`src/rtl/uven_pkg.sv`:
```
// Shared types and constants for the UV exposure sequencer.
// Latency: n/a (declarations only).
// Backpressure: n/a.
package uven_pkg;

  typedef enum logic [2:0] {
    ST_IDLE  = 3'd0,
    ST_ARMED = 3'd1,
    ST_ON    = 3'd2,
    ST_OFF   = 3'd3,
    ST_SAFE  = 3'd4
  } uven_state_e;

  localparam int unsigned TIME_MAX     = 9999;
  localparam int unsigned INT_MAX      = 100;
  localparam logic [6:0]  DIGIPOT_ADDR = 7'h2F;

  // Saturating clamp for the 14-bit time/repetition fields.
  function automatic logic [13:0] clamp14(input logic [13:0] v, input logic [13:0] max);
    return (v > max) ? max : v;
  endfunction

endpackage

```
`src/rtl/ms_tick_gen.sv`:
```
// Prescaler: counts 0..TICK_DIV-1 and flags the wrap cycle as a 1 ms tick.
// Latency: tick_o is high during the TICK_DIV-th cycle after a restart.
// Backpressure: none; restart_i zeroes the count so the next ms is full length.
// Ports: clk_i/rst_ni clock and async active-low reset, restart_i sync restart,
//        tick_o single-cycle tick.
module ms_tick_gen #(
  parameter int unsigned TICK_DIV = 16000
) (
  input  logic clk_i,
  input  logic rst_ni,
  input  logic restart_i,
  output logic tick_o
);

  localparam int unsigned CW = (TICK_DIV > 1) ? $clog2(TICK_DIV) : 1;
  localparam logic [CW-1:0] WRAP = CW'(TICK_DIV - 1);

  logic [CW-1:0] cnt_q, cnt_d;

  assign tick_o = (cnt_q == WRAP);

  always_comb begin
    cnt_d = cnt_q + 1'b1;
    if (restart_i || cnt_q == WRAP) cnt_d = '0;
  end

  always_ff @(posedge clk_i or negedge rst_ni) begin
    if (!rst_ni) cnt_q <= '0;
    else         cnt_q <= cnt_d;
  end

endmodule

```
`src/rtl/uv_exposure_sequencer.sv`:
```
// UV exposure run sequencer: latches/clamps settings, alternates ON/OFF phases
// on a 1 ms base, drives the LED gate and queues digipot writes to the I2C block.
// Latency: all outputs registered; uv_on rises 1 cycle after fire is sampled.
// Backpressure: single-entry write queue held until i2c_ready, newest value wins.
// Ports: CLK/reset_n clock + async active-low reset; arm/fire/abort controls;
//        on_time_ms/off_time_ms/repetitions/intensity settings; i2c_ready in,
//        i2c_enable/i2c_data write request out; uv_on gate; state/elapsed_ms/
//        rep_count/done status; fault watchdog trip.
// Optional: UVEN_WATCHDOG_EN adds a cumulative ON-time limit (MAX_ON_MS).
module uv_exposure_sequencer #(
  parameter int unsigned TICK_DIV  = 16000,
  parameter int unsigned TIME_MAX  = 9999,
  parameter int unsigned INT_MAX   = 100
`ifdef UVEN_WATCHDOG_EN
  , parameter int unsigned MAX_ON_MS = 600000
`endif
) (
  input  logic        CLK,
  input  logic        reset_n,
  input  logic        arm,
  input  logic        fire,
  input  logic        abort,
  input  logic [13:0] on_time_ms,
  input  logic [13:0] off_time_ms,
  input  logic [13:0] repetitions,
  input  logic [7:0]  intensity,
  input  logic        i2c_ready,
  output logic        i2c_enable,
  output logic [7:0]  i2c_data,
  output logic        uv_on,
  output logic [2:0]  state,
  output logic [13:0] elapsed_ms,
  output logic [13:0] rep_count,
  output logic        done,
  output logic        fault
);

  import uven_pkg::*;

  localparam logic [13:0] TMAX = 14'(TIME_MAX);
  localparam logic [7:0]  IMAX = 8'(INT_MAX);

  uven_state_e state_q, state_d;
  logic [13:0] on_q, on_d, off_q, off_d, reps_q, reps_d;
  logic [7:0]  int_q, int_d;
  logic [13:0] elapsed_q, elapsed_d, rep_q, rep_d, phase_ms, rep_nxt;
  logic        done_q, done_d, uv_on_q;
  logic        pend_q, pend_d, en_q, en_d, issue;
  logic [7:0]  wdat_q, wdat_d, data_q, data_d;
  logic        push, restart, tick, wd_trip, fault_q;
  logic [7:0]  push_val;

  ms_tick_gen #(.TICK_DIV(TICK_DIV)) u_tick (
    .clk_i     (CLK),
    .rst_ni    (reset_n),
    .restart_i (restart),
    .tick_o    (tick)
  );

`ifdef UVEN_WATCHDOG_EN
  localparam int unsigned OW = $clog2(MAX_ON_MS + 1);
  logic [OW-1:0] onms_q, onms_d, onms_nxt;
  logic          fault_d;

  // Cumulative ON time only accrues in ON; it is held at zero while idle so a
  // new arm starts from a clean budget.
  always_comb begin
    onms_nxt = onms_q + OW'(tick);
    onms_d   = onms_q;
    fault_d  = fault_q;
    wd_trip  = 1'b0;
    if (state_q == ST_IDLE) begin
      onms_d = '0;
      if (!arm) fault_d = 1'b0;
    end else if (state_q == ST_ON) begin
      onms_d = onms_nxt;
      if (onms_nxt >= OW'(MAX_ON_MS)) begin
        wd_trip = 1'b1;
        fault_d = 1'b1;
      end
    end
  end

  always_ff @(posedge CLK or negedge reset_n) begin
    if (!reset_n) begin
      onms_q  <= '0;
      fault_q <= 1'b0;
    end else begin
      onms_q  <= onms_d;
      fault_q <= fault_d;
    end
  end
`else
  assign wd_trip = 1'b0;
  assign fault_q = 1'b0;
`endif

  // Elapsed count as it will read after this edge; comparing it (rather than
  // elapsed_q) makes a phase last exactly N ticks and a zero-length phase
  // exit on the cycle after entry.
  assign phase_ms = elapsed_q + 14'(tick);
  assign rep_nxt  = rep_q + 14'd1;

  always_comb begin
    state_d   = state_q;
    on_d      = on_q;
    off_d     = off_q;
    reps_d    = reps_q;
    int_d     = int_q;
    elapsed_d = elapsed_q;
    rep_d     = rep_q;
    done_d    = 1'b0;
    restart   = 1'b0;
    push      = 1'b0;
    push_val  = 8'd0;
    unique case (state_q)
      ST_IDLE: begin
        if (arm && !fault_q) begin
          state_d  = ST_ARMED;
          on_d     = clamp14(on_time_ms, TMAX);
          off_d    = clamp14(off_time_ms, TMAX);
          reps_d   = (repetitions == 14'd0) ? 14'd1 : clamp14(repetitions, TMAX);
          int_d    = (intensity > IMAX) ? IMAX : intensity;
          push     = 1'b1;
          push_val = int_d;
        end
      end
      ST_ARMED: begin
        if (!arm || abort) begin
          state_d = ST_SAFE;
          push    = 1'b1;
        end else if (fire) begin
          state_d   = ST_ON;
          rep_d     = 14'd0;
          elapsed_d = 14'd0;
          restart   = 1'b1;
          push      = 1'b1;
          push_val  = int_q;
        end
      end
      ST_ON: begin
        if (!arm || abort || wd_trip) begin
          state_d   = ST_SAFE;
          elapsed_d = 14'd0;
          push      = 1'b1;
        end else if (phase_ms == on_q) begin
          state_d   = ST_OFF;
          elapsed_d = 14'd0;
          restart   = 1'b1;
          push      = 1'b1;
        end else begin
          elapsed_d = phase_ms;
        end
      end
      ST_OFF: begin
        if (!arm || abort) begin
          state_d   = ST_SAFE;
          elapsed_d = 14'd0;
          push      = 1'b1;
        end else if (phase_ms == off_q) begin
          rep_d     = rep_nxt;
          elapsed_d = 14'd0;
          if (rep_nxt == reps_q) begin
            state_d = ST_ARMED;
            done_d  = 1'b1;
          end else begin
            state_d  = ST_ON;
            restart  = 1'b1;
            push     = 1'b1;
            push_val = int_q;
          end
        end else begin
          elapsed_d = phase_ms;
        end
      end
      ST_SAFE: begin
        // Leave only once the zero write has actually gone out.
        if (!pend_q) state_d = ST_IDLE;
      end
      default: state_d = ST_IDLE;
    endcase
  end

  // Write queue: a push in the same cycle as an issue becomes the new pending
  // entry; the en_q term keeps requests at least one idle cycle apart.
  always_comb begin
    issue  = pend_q && i2c_ready && !en_q;
    pend_d = pend_q;
    wdat_d = wdat_q;
    if (issue) pend_d = 1'b0;
    if (push) begin
      pend_d = 1'b1;
      wdat_d = push_val;
    end
    en_d   = issue;
    data_d = issue ? wdat_q : 8'd0;
  end

  always_ff @(posedge CLK or negedge reset_n) begin
    if (!reset_n) begin
      state_q   <= ST_IDLE;
      on_q      <= '0;
      off_q     <= '0;
      reps_q    <= '0;
      int_q     <= '0;
      elapsed_q <= '0;
      rep_q     <= '0;
      done_q    <= 1'b0;
      uv_on_q   <= 1'b0;
      pend_q    <= 1'b0;
      wdat_q    <= '0;
      en_q      <= 1'b0;
      data_q    <= '0;
    end else begin
      state_q   <= state_d;
      on_q      <= on_d;
      off_q     <= off_d;
      reps_q    <= reps_d;
      int_q     <= int_d;
      elapsed_q <= elapsed_d;
      rep_q     <= rep_d;
      done_q    <= done_d;
      uv_on_q   <= (state_d == ST_ON);
      pend_q    <= pend_d;
      wdat_q    <= wdat_d;
      en_q      <= en_d;
      data_q    <= data_d;
    end
  end

  assign i2c_enable = en_q;
  assign i2c_data   = data_q;
  assign uv_on      = uv_on_q;
  assign state      = state_q;
  assign elapsed_ms = elapsed_q;
  assign rep_count  = rep_q;
  assign done       = done_q;
  assign fault      = fault_q;

endmodule

```
`config.mk`:
```
export PLATFORM = asap7
export DESIGN_NAME = uv_exposure_sequencer
export DESIGN_NICKNAME = d
export VERILOG_FILES = /design/src/rtl/uven_pkg.sv /design/src/rtl/ms_tick_gen.sv /design/src/rtl/uv_exposure_sequencer.sv
export SDC_FILE = /design/constraint.sdc
export NUM_CORES = 1
export LEC_CHECK = 0
export BUFFER_PORTS_ARGS = -buffer_cell BUFx2_ASAP7_75t_R
export CAP_MARGIN = 20
export CORE_MARGIN = 1
export CORE_UTILIZATION = 37
export CORNER = BC
export DETAILED_ROUTE_END_ITERATION = 8
export GPL_TIMING_DRIVEN = 0
export MAX_ROUTING_LAYER = M5
export SKIP_LAST_GASP = 1
export SLEW_MARGIN = 20
export SYNTH_ARGS = -nofsm -noshare
export SYNTH_HDL_FRONTEND = slang
export SYNTH_HIERARCHICAL = 1
export SYNTH_MINIMUM_KEEP_SIZE = 0
export SYNTH_SLANG_ARGS = --single-unit
```
`constraint.sdc`:
```
# times in ps, capacitances in fF
create_clock -name CLK -period 460 [get_ports CLK]
set_input_delay 69 -clock CLK [delete_from_list [all_inputs] [get_ports CLK]]
set_output_delay 69 -clock CLK [all_outputs]
set_load 1 [all_outputs]
```
==> out/metrics.yaml, run 1 <==
power:
  p_sw_frac: 0.362
  power_uw: 1410
  seq_power_share: 0.416
  vdd_drop_max_mv: 2.89
  leakagePower_uw: 0.0663
  clockPowerShare: 0.141
  power_density_mw_per_mm2: 11400
  p_int_uw: 897
  p_switching_uw: 510
  power.share.combinational: 0.443
die:
  die-height_um: 18.8
  rows: 61
  core-area_sq_um: 276
  dieArea_sq_um: 353
  pin_count: 99
  initial_core_util: 0.378
  fp.dieW_um: 18.8
clocking:
  clk_pin_slew_ps: 22
  clockBufferDepth: 2
  cts.sinks: 112
  hold_buffers: 0
  htree_levels: 3
  cts-root-buf: "BUFx4"
  cts_tree: "done"
  numCtsBuffers: 9
  clock_latency_ps: 51
routing:
  wl_m3_um: 1210
  num_vias: 7827
  drt.antenna.violating_nets: 0
  routed_wl_um: 2450
  post_drt_via_cell_ratio: 7.01
  wl_m4_um: 183
  post_drt_wl_per_cell_um: 2.19
  drtIter0Drc: 161
  drc: 0
  dr.pass1.iters: 4
  drt-m2-wl_um: 989
logic_synthesis:
  synth_cell_types: 42
  synth_top_area_frac: 0.407
  synthTopCellsByArea: "DFFASRHQNx1, AO21x1, INVx1, XNOR2x2, NOR2x1"
  syn_area_sq_um: 104
  synth_warnings: 33
  synth_seq_area_share: 0.407
  synth_cells: 754
  synth_common_cells: "DFFASRHQNx1, INVx1, AO21x1, NOR2x1"
  synth_ff_type: "DFFASRHQNx1"
  yosys.area.top_type: "DFFASRHQNx1"
  yosys.cell_count.top_type: "DFFASRHQNx1"
  async_reset_ff_frac: 1.00
  syn-mean-instance-area_sq_um: 0.138
  ys_ff_latch: 112
finish:
  layout.area.seq_sq_um: 42.5
  area_delta_synth_final_pct: 18.6
  multiInputGateArea_sq_um: 53.5
  final_layout_size_suffix_gt1_frac: 0.333
  fill_cells: 1523
  num_antenna_cells: 0
  nNetsFinal: 1047
  fin_util: 0.449
placement:
  portBuffers: 96
  gp_congestion: 0.584
  dp.final_hpwl_um: 1910
worst_setup_path:
  cp_slowest_cell: "DFFASRHQNx1"
  worstSetupEndpointType: "flop"
  crit_type: "flop to flop"
  worstSetupStartpointType: "flop"
  crit_family: "simple AND/OR/NAND/NOR gates"
  crit_arrival_ps: 498
  crit_fanout: 10
  crit_top_cell: "OR5x1"
  cp.required_ps: 507
  path_buf_inv: 5
  slowest_delay_ps: 50
  cp_cell_sequence: "OR5x1 -> BUFx3 -> OR2x2 -> NOR2x1 -> INVx2 -> OR5x1 -> OR5x2 -> BUFx6f -> XNOR2x1 -> AO221x1 -> OR5x1 -> OA211x2 -> BUFx6f -> BUFx3 -> AO21x1 -> AO21x1"
timing:
  setup_viol_count_final: 0
  slew_headroom: 0.677
  slew_viol_final: 0
  hold_viol_final: 0
  worst_pin_slew_ps: 103
  min_period_ps: 451
  post-route-period-util: 0.980
  fin_worst_skew_ps: 4.45
  fmax_mhz: 2220
global_routing:
  grt_pass1_vias: 7087
  overflow: 0
  grt_pass1_wl_um: 3740
  grt_max_degree: 42
  grt.total_usage: 0.110
run:
  max_cap_violations: 0
min_path:
  hp-class: "input port to async pin"
outcome:
  status: "finished, final reports clean"
==> sequential cells by signal (all words and copies together) (netlist names) <==
| signal | cells |
|---|---|
| done | 1 |
| elapsed_ms | 14 |
| i2c_data | 7 |
| i2c_enable | 1 |
| int_q | 7 |
| off_q | 14 |
| on_q | 14 |
| pend_q | 1 |
| rep_count | 14 |
| reps_q | 14 |
| state | 3 |
| u_tick/cnt_q | 14 |
| uv_on | 1 |
| wdat_q | 7 |
==> layout by cell type, fill, tap and decap left out, types with 5 or more instances in the layout <==
cell type,instances
OR4x1,26
AO22x1,15
AND4x1,12
OR5x1,10
TIEHIx1,112
AO221x1,5
AND2x2,25
XNOR2x2,25
XOR2x2,19
OR3x1,35
BUFx4,9
AND5x1,5
BUFx2,129
AND3x1,35
NAND2x1,31
BUFx3,24
AO32x1,5
DFFASRHQNx1,112
OR2x2,17
NOR2x1,43
OAI22x1,10
OA211x2,20
AOI22x1,13
INVx1,100
OA21x2,29
BUFx6f,6
OA22x2,8
AO21x1,56
OAI21x1,25
==> cells by family (layout without fill, tap and decap cells) <==
kind of cell	Yosys count	in the layout	synth area share
compound gates	197	197	0.218
xor+xnor	47	47	0.0727
buf+inv	148	278	0.0790
flops	112	112	0.407
other cells	3	114	0.00126
simple gates	247	247	0.222
==> layout make-up <==
cell class,count,area share
multi-input cells,491,0.432
flip-flops and latches,112,0.343
repair buffers,115,0.0743
tie cells,114,0.0403
inverters,102,0.0363
plain buffers,46,0.0316
well taps,122,0.0287
clock buffers,13,0.0119
clock inverters,2,0.00130
==> per-layer routing <==
| metal | vias up | GRT usage | share of wire |
|---|---|---|---|
| M4 | 60 | 0.0173 | 0.075 |
| M6 | 0 | - | 0 |
| M7 | - | - | 0 |
| M5 | 0 | 0.0190 | 0.027 |
| M3 | 397 | 0.172 | 0.49 |
| M2 | 4404 | 0.204 | 0.40 |
| M1 | 2966 | - | - |
==> through the flow <==
step                instance area, sq um  worst slack [ps]  hold WS [ps]  instances  TNS [ps]
finish                               124              9.18          27.1       1117         0
global route                         124            -0.450          23.7       1117    -0.467
CTS                                  123             0.475          25.1       1111         0
detailed placement                   120             -35.1          37.9       1085      -320
global placement                     120             -35.7          37.6       1083      -364
floorplan                            109              15.6          36.6        865         0
==> final timing paths <==
kind                                 start               to  slack [ps]  cells after the start
hold / removal                     reset_n    rep_count[13]          27                      1
setup / recovery           u_tick/cnt_q[2]   elapsed_ms[13]           9                     16
setup reg to reg           u_tick/cnt_q[2]   elapsed_ms[13]           9                     16
min in group CLK             on_time_ms[4]          on_q[4]          28                      3
max in group asynchronous          reset_n  u_tick/cnt_q[8]         361                      2
hold reg to reg                   int_q[3]         int_q[3]          38                      1
==> repair_timing <==
action / CTS / global route
pin swaps: 5 / 3
gates resized for setup: 4 / 2
setup buffers: 11 / 6
endpoints found under the setup margin: 45 / 43
==> power groups by stage <==
stage | Combinational (uW) | Sequential [uW] | Clock (uW)
final | 624 | 585 | 198
after global routing | 651 | 594 | 212
after CTS | 614 | 587 | 203
after detailed placement | 606 | 600 | 0
after global placement | 599 | 601 | 0
after floorplan | 519 | 583 | 0
No activity file was read; power rests on OpenSTA's default activity.
==> run 2: changes to the inputs <==
Settings changed: CELL_PAD_IN_SITES_DETAIL_PLACEMENT set to 0, CELL_PAD_IN_SITES_GLOBAL_PLACEMENT set to 1, PLACE_DENSITY_LB_ADDON set to 0.1, TNS_END_PERCENT set to 5.
==> out/metrics.yaml, run 2 (synthesis results as in run 1) <==
worst_setup_path:
  slowest_delay_ps: 51  # was 50 ps
  crit_type: "flop to flop"  # unchanged
  cp.required_ps: 510  # was 507 ps
  worstSetupStartpointType: "flop"  # unchanged
  crit_fanout: 8  # was 10
  cp_slowest_cell: "DFFASRHQNx1"  # unchanged
  crit_arrival_ps: 501  # was 498 ps
  crit_top_cell: "OR5x1"  # unchanged
  cp_cell_sequence: "OR5x1 -> BUFx3 -> OR2x2 -> NOR2x1 -> INVx2 -> OR5x1 -> OR5x2 -> BUFx3 -> XNOR2x1 -> AO221x1 -> OR5x1 -> OAI22x1 -> OA21x2 -> INVx1 -> OA21x2 -> OA211x2"  # was OR5x1 -> BUFx3 -> OR2x2 -> NOR2x1 -> INVx2 -> OR5x1 -> OR5x2 -> BUFx6f -> XNOR2x1 -> AO221x1 -> OR5x1 -> OA211x2 -> BUFx6f -> BUFx3 -> AO21x1 -> AO21x1
  worstSetupEndpointType: "flop"  # unchanged
  worst-r2r-setup-slack_ps: 9  # about the same
timing:
  slew_viol_final: 0  # unchanged
  slew_headroom: 0.769  # was 0.677
  rsz0062_at_grt: "yes"
  setup_viol_count_final: 0  # unchanged
  fmax_mhz: 2220  # about the same
  fin_worst_skew_ps: 4.77  # was 4.45 ps
  post-route-period-util: 0.981  # was 0.980
  worst_pin_slew_ps: 73.9  # was 103 ps
  setup_ws_ps: 8.91  # was 9.18 ps
  hold_viol_final: 0  # unchanged
  min_period_ps: 451  # about the same
routing:
  post_drt_via_cell_ratio: 6.86  # was 7.01
  routed_wl_um: 2410  # was 2450 um
  drt.antenna.violating_nets: 0  # unchanged
  drc: 0  # unchanged
  drtIter0Drc: 157  # was 161
  post_drt_wl_per_cell_um: 2.17  # was 2.19 um
  dr.pass1.iters: 4  # unchanged
  num_vias: 7634  # was 7,827
global_routing:
  overflow: 0  # unchanged
  grt_max_degree: 47  # was 42
  grt.total_usage: 0.110  # about the same
  grt_pass1_vias: 6866  # was 7,087
  grt_pass1_wl_um: 3720  # was 3740 um
finish:
  nNetsFinal: 1042  # was 1,047
  layout_common_cells: "BUFx2, DFFASRHQNx1, TIEHIx1"  # unchanged
  final_layout_size_suffix_gt1_frac: 0.330  # was 0.333
  fin_util: 0.450  # was 0.449
  area_delta_synth_final_pct: 18.8  # was 18.6%
  num_antenna_cells: 0  # unchanged
  final_common_cell: "BUFx2"  # unchanged
placement:
  dp.final_hpwl_um: 1890  # was 1910 um
  portBuffers: 96  # unchanged
  post-place-ws_ps: -30.4  # was -35.1 ps
  gp_congestion: 0.596  # was 0.584
power:
  p_sw_frac: 0.365  # was 0.362
  power_density_mw_per_mm2: 11400  # about the same
  leakagePower_uw: 0.0662  # was 0.0663 uW
  p_switching_uw: 516  # was 510 uW
  power.share.combinational: 0.432  # was 0.443
  p_int_uw: 897  # about the same
  seq_power_share: 0.415  # was 0.416
  vdd_drop_max_mv: 2.52  # was 2.89 mV
  clockPowerShare: 0.153  # was 0.141
clocking:
  hold_buffers: 0  # unchanged
  cts-root-buf: "BUFx4"  # unchanged
  htree_levels: 3  # unchanged
  numCtsBuffers: 9  # unchanged
  cts_tree: "done"  # unchanged
  clk_pin_slew_ps: 25  # was 22 ps
  clock_latency_ps: 52  # was 51 ps
  cts.sinks: 112  # unchanged
  clockBufferDepth: 2  # unchanged
die:
  die-height_um: 18.8  # unchanged
  core-area_sq_um: 276  # unchanged
  rows: 61  # unchanged
  pin_count: 99  # unchanged
  initial_core_util: 0.378  # unchanged
  fp.dieW_um: 18.8  # unchanged
  dieArea_sq_um: 353  # unchanged
run:
  max_cap_violations: 0  # unchanged
outcome:
  status: "finished, final reports clean"  # unchanged
min_path:
  hp-class: "input port to async pin"  # unchanged
==> run 2: cell count changes in the layout (fill, tap and decap cells not counted) <==
cell	before	now
CKINVDCx6p67	0	1
BUFx4f	2	1
INVx3	1	0
BUFx12	1	0
BUFx8	1	3
BUFx3	24	19
BUFx16f	2	3
BUFx2	129	127
INVx5	0	2
==> run 2: path summary, 6_finish.rpt <==
| check | from | to | cells past startpoint |
|---|---|---|---|
| setup / recovery | u_tick/cnt_q[3] | u_tick/cnt_q[12] | 16 |
| hold / removal | reset_n | i2c_data[1] | 2 |
| setup reg to reg | u_tick/cnt_q[3] | u_tick/cnt_q[12] | 16 |
| hold reg to reg | int_q[3] | int_q[3] | 1 |
| max in group asynchronous | reset_n | elapsed_ms[10] | 4 |
| min in group CLK | on_time_ms[6] | on_q[6] | 3 |
==> run 2: layer usage <==
metal  part of all wire  GRT usage  wire (um)
M4                0.057     0.0213        138
M6                    0          -          0
M7                    0          -          0
M2                 0.43      0.205       1030
M5                0.023     0.0134         56
M3                 0.49      0.171       1180
==> run 2: power by group through the flow <==
stage                     Combinational [uW]  Clock (uW)  Sequential [uW]
after global placement                   602           0              601
final                                    611         216              587
after global routing                     640         229              596
after detailed placement                 607           0              599
after floorplan                          519           0              583
after CTS                                611         221              588
==> run 2: worst max-delay path: cells and delay by family (launching register included) <==
kind	cells	cell delay (ps)
and+or+nand+nor	6	202
AOI/OAI and AO/OA	5	111
buffers and inverters	4	64
DFF	1	51
xor gates and xnor gates	1	14
==> run 2: area by class of cell <==
cell class	instances	area, sq um
Tap cell	122	3.56
Buffer	46	3.94
Tie cell	114	4.99
Clock buffer	12	1.44
Fill cell	1517	152
Clock inverter	4	0.642
Timing Repair Buffer	110	8.94
Multi-Input combinational cell	491	53.5
Sequential cell	112	42.5
Inverter	102	4.49
==> run 2: what timing repair did <==
item                                    in CTS  in global routing
setup buffers                                9                  2
endpoints found under the setup margin      40                 32
resized for setup                            3                  4
pin swaps                                    4                  2
==> run 2: per-stage QoR <==
step / hold WS [ps] / power [uW] / TNS, ps / cell area (sq um) / std cells
global placement: 37.9 / 1200 / -278 / 120 / 1083
floorplan: 36.6 / 1100 / 0 / 109 / 865
detailed placement: 38.0 / 1210 / -202 / 121 / 1086
finish: 22.2 / 1410 / 0 / 124 / 1113
global route: 19.2 / 1470 / -4.51 / 124 / 1113
CTS: 21.9 / 1420 / 0 / 124 / 1111
==> run 3: changes to the inputs <==
Settings changed: RECOVER_POWER set to 100.
==> out/metrics.yaml, run 3 (synthesis results as in run 1) <==
routing:
  routed_wl_um: 2410  # about the same
  drtIter0Drc: 153  # was 157
  dr.pass1.iters: 4  # unchanged
  drc: 0  # unchanged
  post_drt_via_cell_ratio: 6.87  # was 6.86
  post_drt_wl_per_cell_um: 2.17  # about the same
  num_vias: 7641  # was 7,634
  wl_m4_um: 141  # was 138 um
  drt-m2-wl_um: 1030  # about the same
  wl_m3_um: 1180  # about the same
  drt.antenna.violating_nets: 0  # unchanged
timing:
  hold_viol_final: 0  # unchanged
  min_period_ps: 451  # about the same
  worst_pin_slew_ps: 155  # was 73.9 ps
  fmax_mhz: 2220  # about the same
  fin_worst_skew_ps: 4.78  # was 4.77 ps
  rsz0062_at_grt: "yes"  # unchanged
  post-route-period-util: 0.980  # was 0.981
  slew_headroom: 0.517  # was 0.769
  setup_tns_ps: 0  # unchanged
  setup_viol_count_final: 0  # unchanged
  slew_viol_final: 0  # unchanged
worst_setup_path:
  crit_path_start: "u_tick/cnt_q[3]"  # unchanged
  slowest_delay_ps: 51  # about the same
  worstSetupEndpointType: "flop"  # unchanged
  cp.required_ps: 510  # about the same
  timing.rr.end: "u_tick/cnt_q[12]"  # unchanged
  r2r_cells: 16  # unchanged
  crit_arrival_ps: 501  # about the same
  crit_type: "flop to flop"  # unchanged
  critPathCapture: "u_tick/cnt_q[12]"  # unchanged
  reg2reg_from: "u_tick/cnt_q[3]"  # unchanged
  crit_fanout: 8  # unchanged
  worst-r2r-setup-slack_ps: 9  # about the same
  worstSetupStartpointType: "flop"  # unchanged
  crit_top_cell: "OR5x1"  # unchanged
  cp_cell_sequence: "OR5x1 -> BUFx3 -> OR2x2 -> NOR2x1 -> INVx2 -> OR5x1 -> OR5x2 -> BUFx3 -> XNOR2x1 -> AO221x1 -> OR5x1 -> OAI22x1 -> OA21x2 -> INVx1 -> OA21x2 -> OA211x2"  # unchanged
  cp_slowest_cell: "DFFASRHQNx1"  # unchanged
global_routing:
  overflow: 0  # unchanged
  grt_max_degree: 47  # unchanged
  grt_pass1_wl_um: 3720  # unchanged
  grt_pass1_vias: 6866  # unchanged
  grt.total_usage: 0.110  # unchanged
power:
  leakagePower_uw: 0.0648  # was 0.0662 uW
  power.share.combinational: 0.431  # was 0.432
  clockPowerShare: 0.153  # about the same
  power_density_mw_per_mm2: 11500  # was 11,400 mW/mm^2
  p_sw_frac: 0.366  # was 0.365
  p_switching_uw: 516  # about the same
  seq_power_share: 0.416  # was 0.415
  vdd_drop_max_mv: 2.52  # about the same
  p_int_uw: 895  # was 897 uW
  power_uw: 1410  # about the same
finish:
  final_layout_size_suffix_gt1_frac: 0.329  # was 0.330
  fin_area_sq_um: 123  # was 124 sq um
  final_common_cell: "BUFx2"  # unchanged
  fin_util: 0.446  # was 0.450
  layout_common_cells: "BUFx2, DFFASRHQNx1, TIEHIx1"  # unchanged
  fill_cells: 1526  # was 1,517
  stdcell_count: 1113  # unchanged
  nNetsFinal: 1042  # unchanged
  area_delta_synth_final_pct: 17.9  # was 18.8%
  num_antenna_cells: 0  # unchanged
clocking:
  clockBufferDepth: 2  # unchanged
  numCtsBuffers: 9  # unchanged
  clk_pin_slew_ps: 26  # was 25 ps
  clock_latency_ps: 52  # about the same
  cts.sinks: 112  # unchanged
  hold_buffers: 0  # unchanged
  cts-root-buf: "BUFx4"  # unchanged
  cts_tree: "done"  # unchanged
  htree_levels: 3  # unchanged
die:
  core-area_sq_um: 276  # unchanged
  die-height_um: 18.8  # unchanged
  initial_core_util: 0.378  # unchanged
  fp.dieW_um: 18.8  # unchanged
  pin_count: 99  # unchanged
  rows: 61  # unchanged
  dieArea_sq_um: 353  # unchanged
placement:
  portBuffers: 96  # unchanged
  dp_cells: 1086  # unchanged
  gp_congestion: 0.596  # unchanged
  placed_area_sq_um: 121  # unchanged
  dp.final_hpwl_um: 1890  # unchanged
min_path:
  hp-class: "input port to flop"  # was input port to async pin
  hold-path-cell-count: 3
  worstHoldStart: "on_time_ms[6]"
run:
  max_cap_violations: 0  # unchanged
outcome:
  status: "finished, final reports clean"  # unchanged
-- run 3: cell types whose count changed in the layout (fill, tap and decap cells not counted) --
cell     delta
BUFx16f     -3
BUFx2       +7
BUFx3       -2
BUFx6f      -2
INVx1       +1
INVx2       -1
-- run 3: routing by layer --
metal / GRT usage / part of all wire / up-vias
M1: - / - / 2958
M2: 0.205 / 0.43 / 4329
M3: 0.171 / 0.49 / 294
M4: 0.0213 / 0.058 / 60
M5: 0.0134 / 0.023 / 0
M6: - / 0 / 0
M7: - / 0 / -
-- run 3: what timing repair did --
action / in CTS / in global routing
pin swaps: 4 / 2
cloned: 0 / 0
setup buffers: 9 / 2
setup endpoints to repair: 40 / 32
resized for setup: 3 / 4
-- run 3: worst max-delay path: cells and delay by family, from the launching register on --
| family | cells | cell delay, ps |
|---|---|---|
| and+or+nand+nor | 6 | 202 |
| xor gates and xnor gates | 1 | 14 |
| AOI/OAI and AO/OA | 5 | 111 |
| buffers and inverters | 4 | 64 |
| DFF | 1 | 51 |
-- run 3: power groups by stage --
stage	logic [uW]	registers, uW	clock network, uW
6_report	608	587	216
5_1_grt	637	597	229
4_1_cts	611	588	221
3_5_place_dp	607	599	0
3_3_place_gp	602	601	0
2_1_floorplan	519	583	0
-- run 3: layout make-up --
type	instances	area (sq um)	area share
buffer	46	3.78	0.0307
inverter	102	4.48	0.0364
multi-input combinational	491	53.5	0.435
tie	114	4.99	0.0405
timing repair buffer	110	8.18	0.0665
sequential	112	42.5	0.345
clock inverter	4	0.642	0.00521
clock buffer	12	1.44	0.0117
tap	122	3.56	0.0289
-- run 3: worst min-delay path by stage --
stage                  end  slack, ps
6_report           on_q[6]         26
5_1_grt            on_q[7]         23
4_1_cts        i2c_data[1]         22
3_5_place_dp      int_q[3]         38
3_3_place_gp      int_q[4]         38
2_1_floorplan     int_q[0]         37
-- run 3: through the flow --
stage	worst slack (ps)	hold WS (ps)
6_report	9.00	25.6
5_1_grt	-1.90	22.8
4_1_cts	4.89	21.9
3_5_place_dp	-30.4	38.0
3_3_place_gp	-32.8	37.9
2_1_floorplan	15.6	36.6
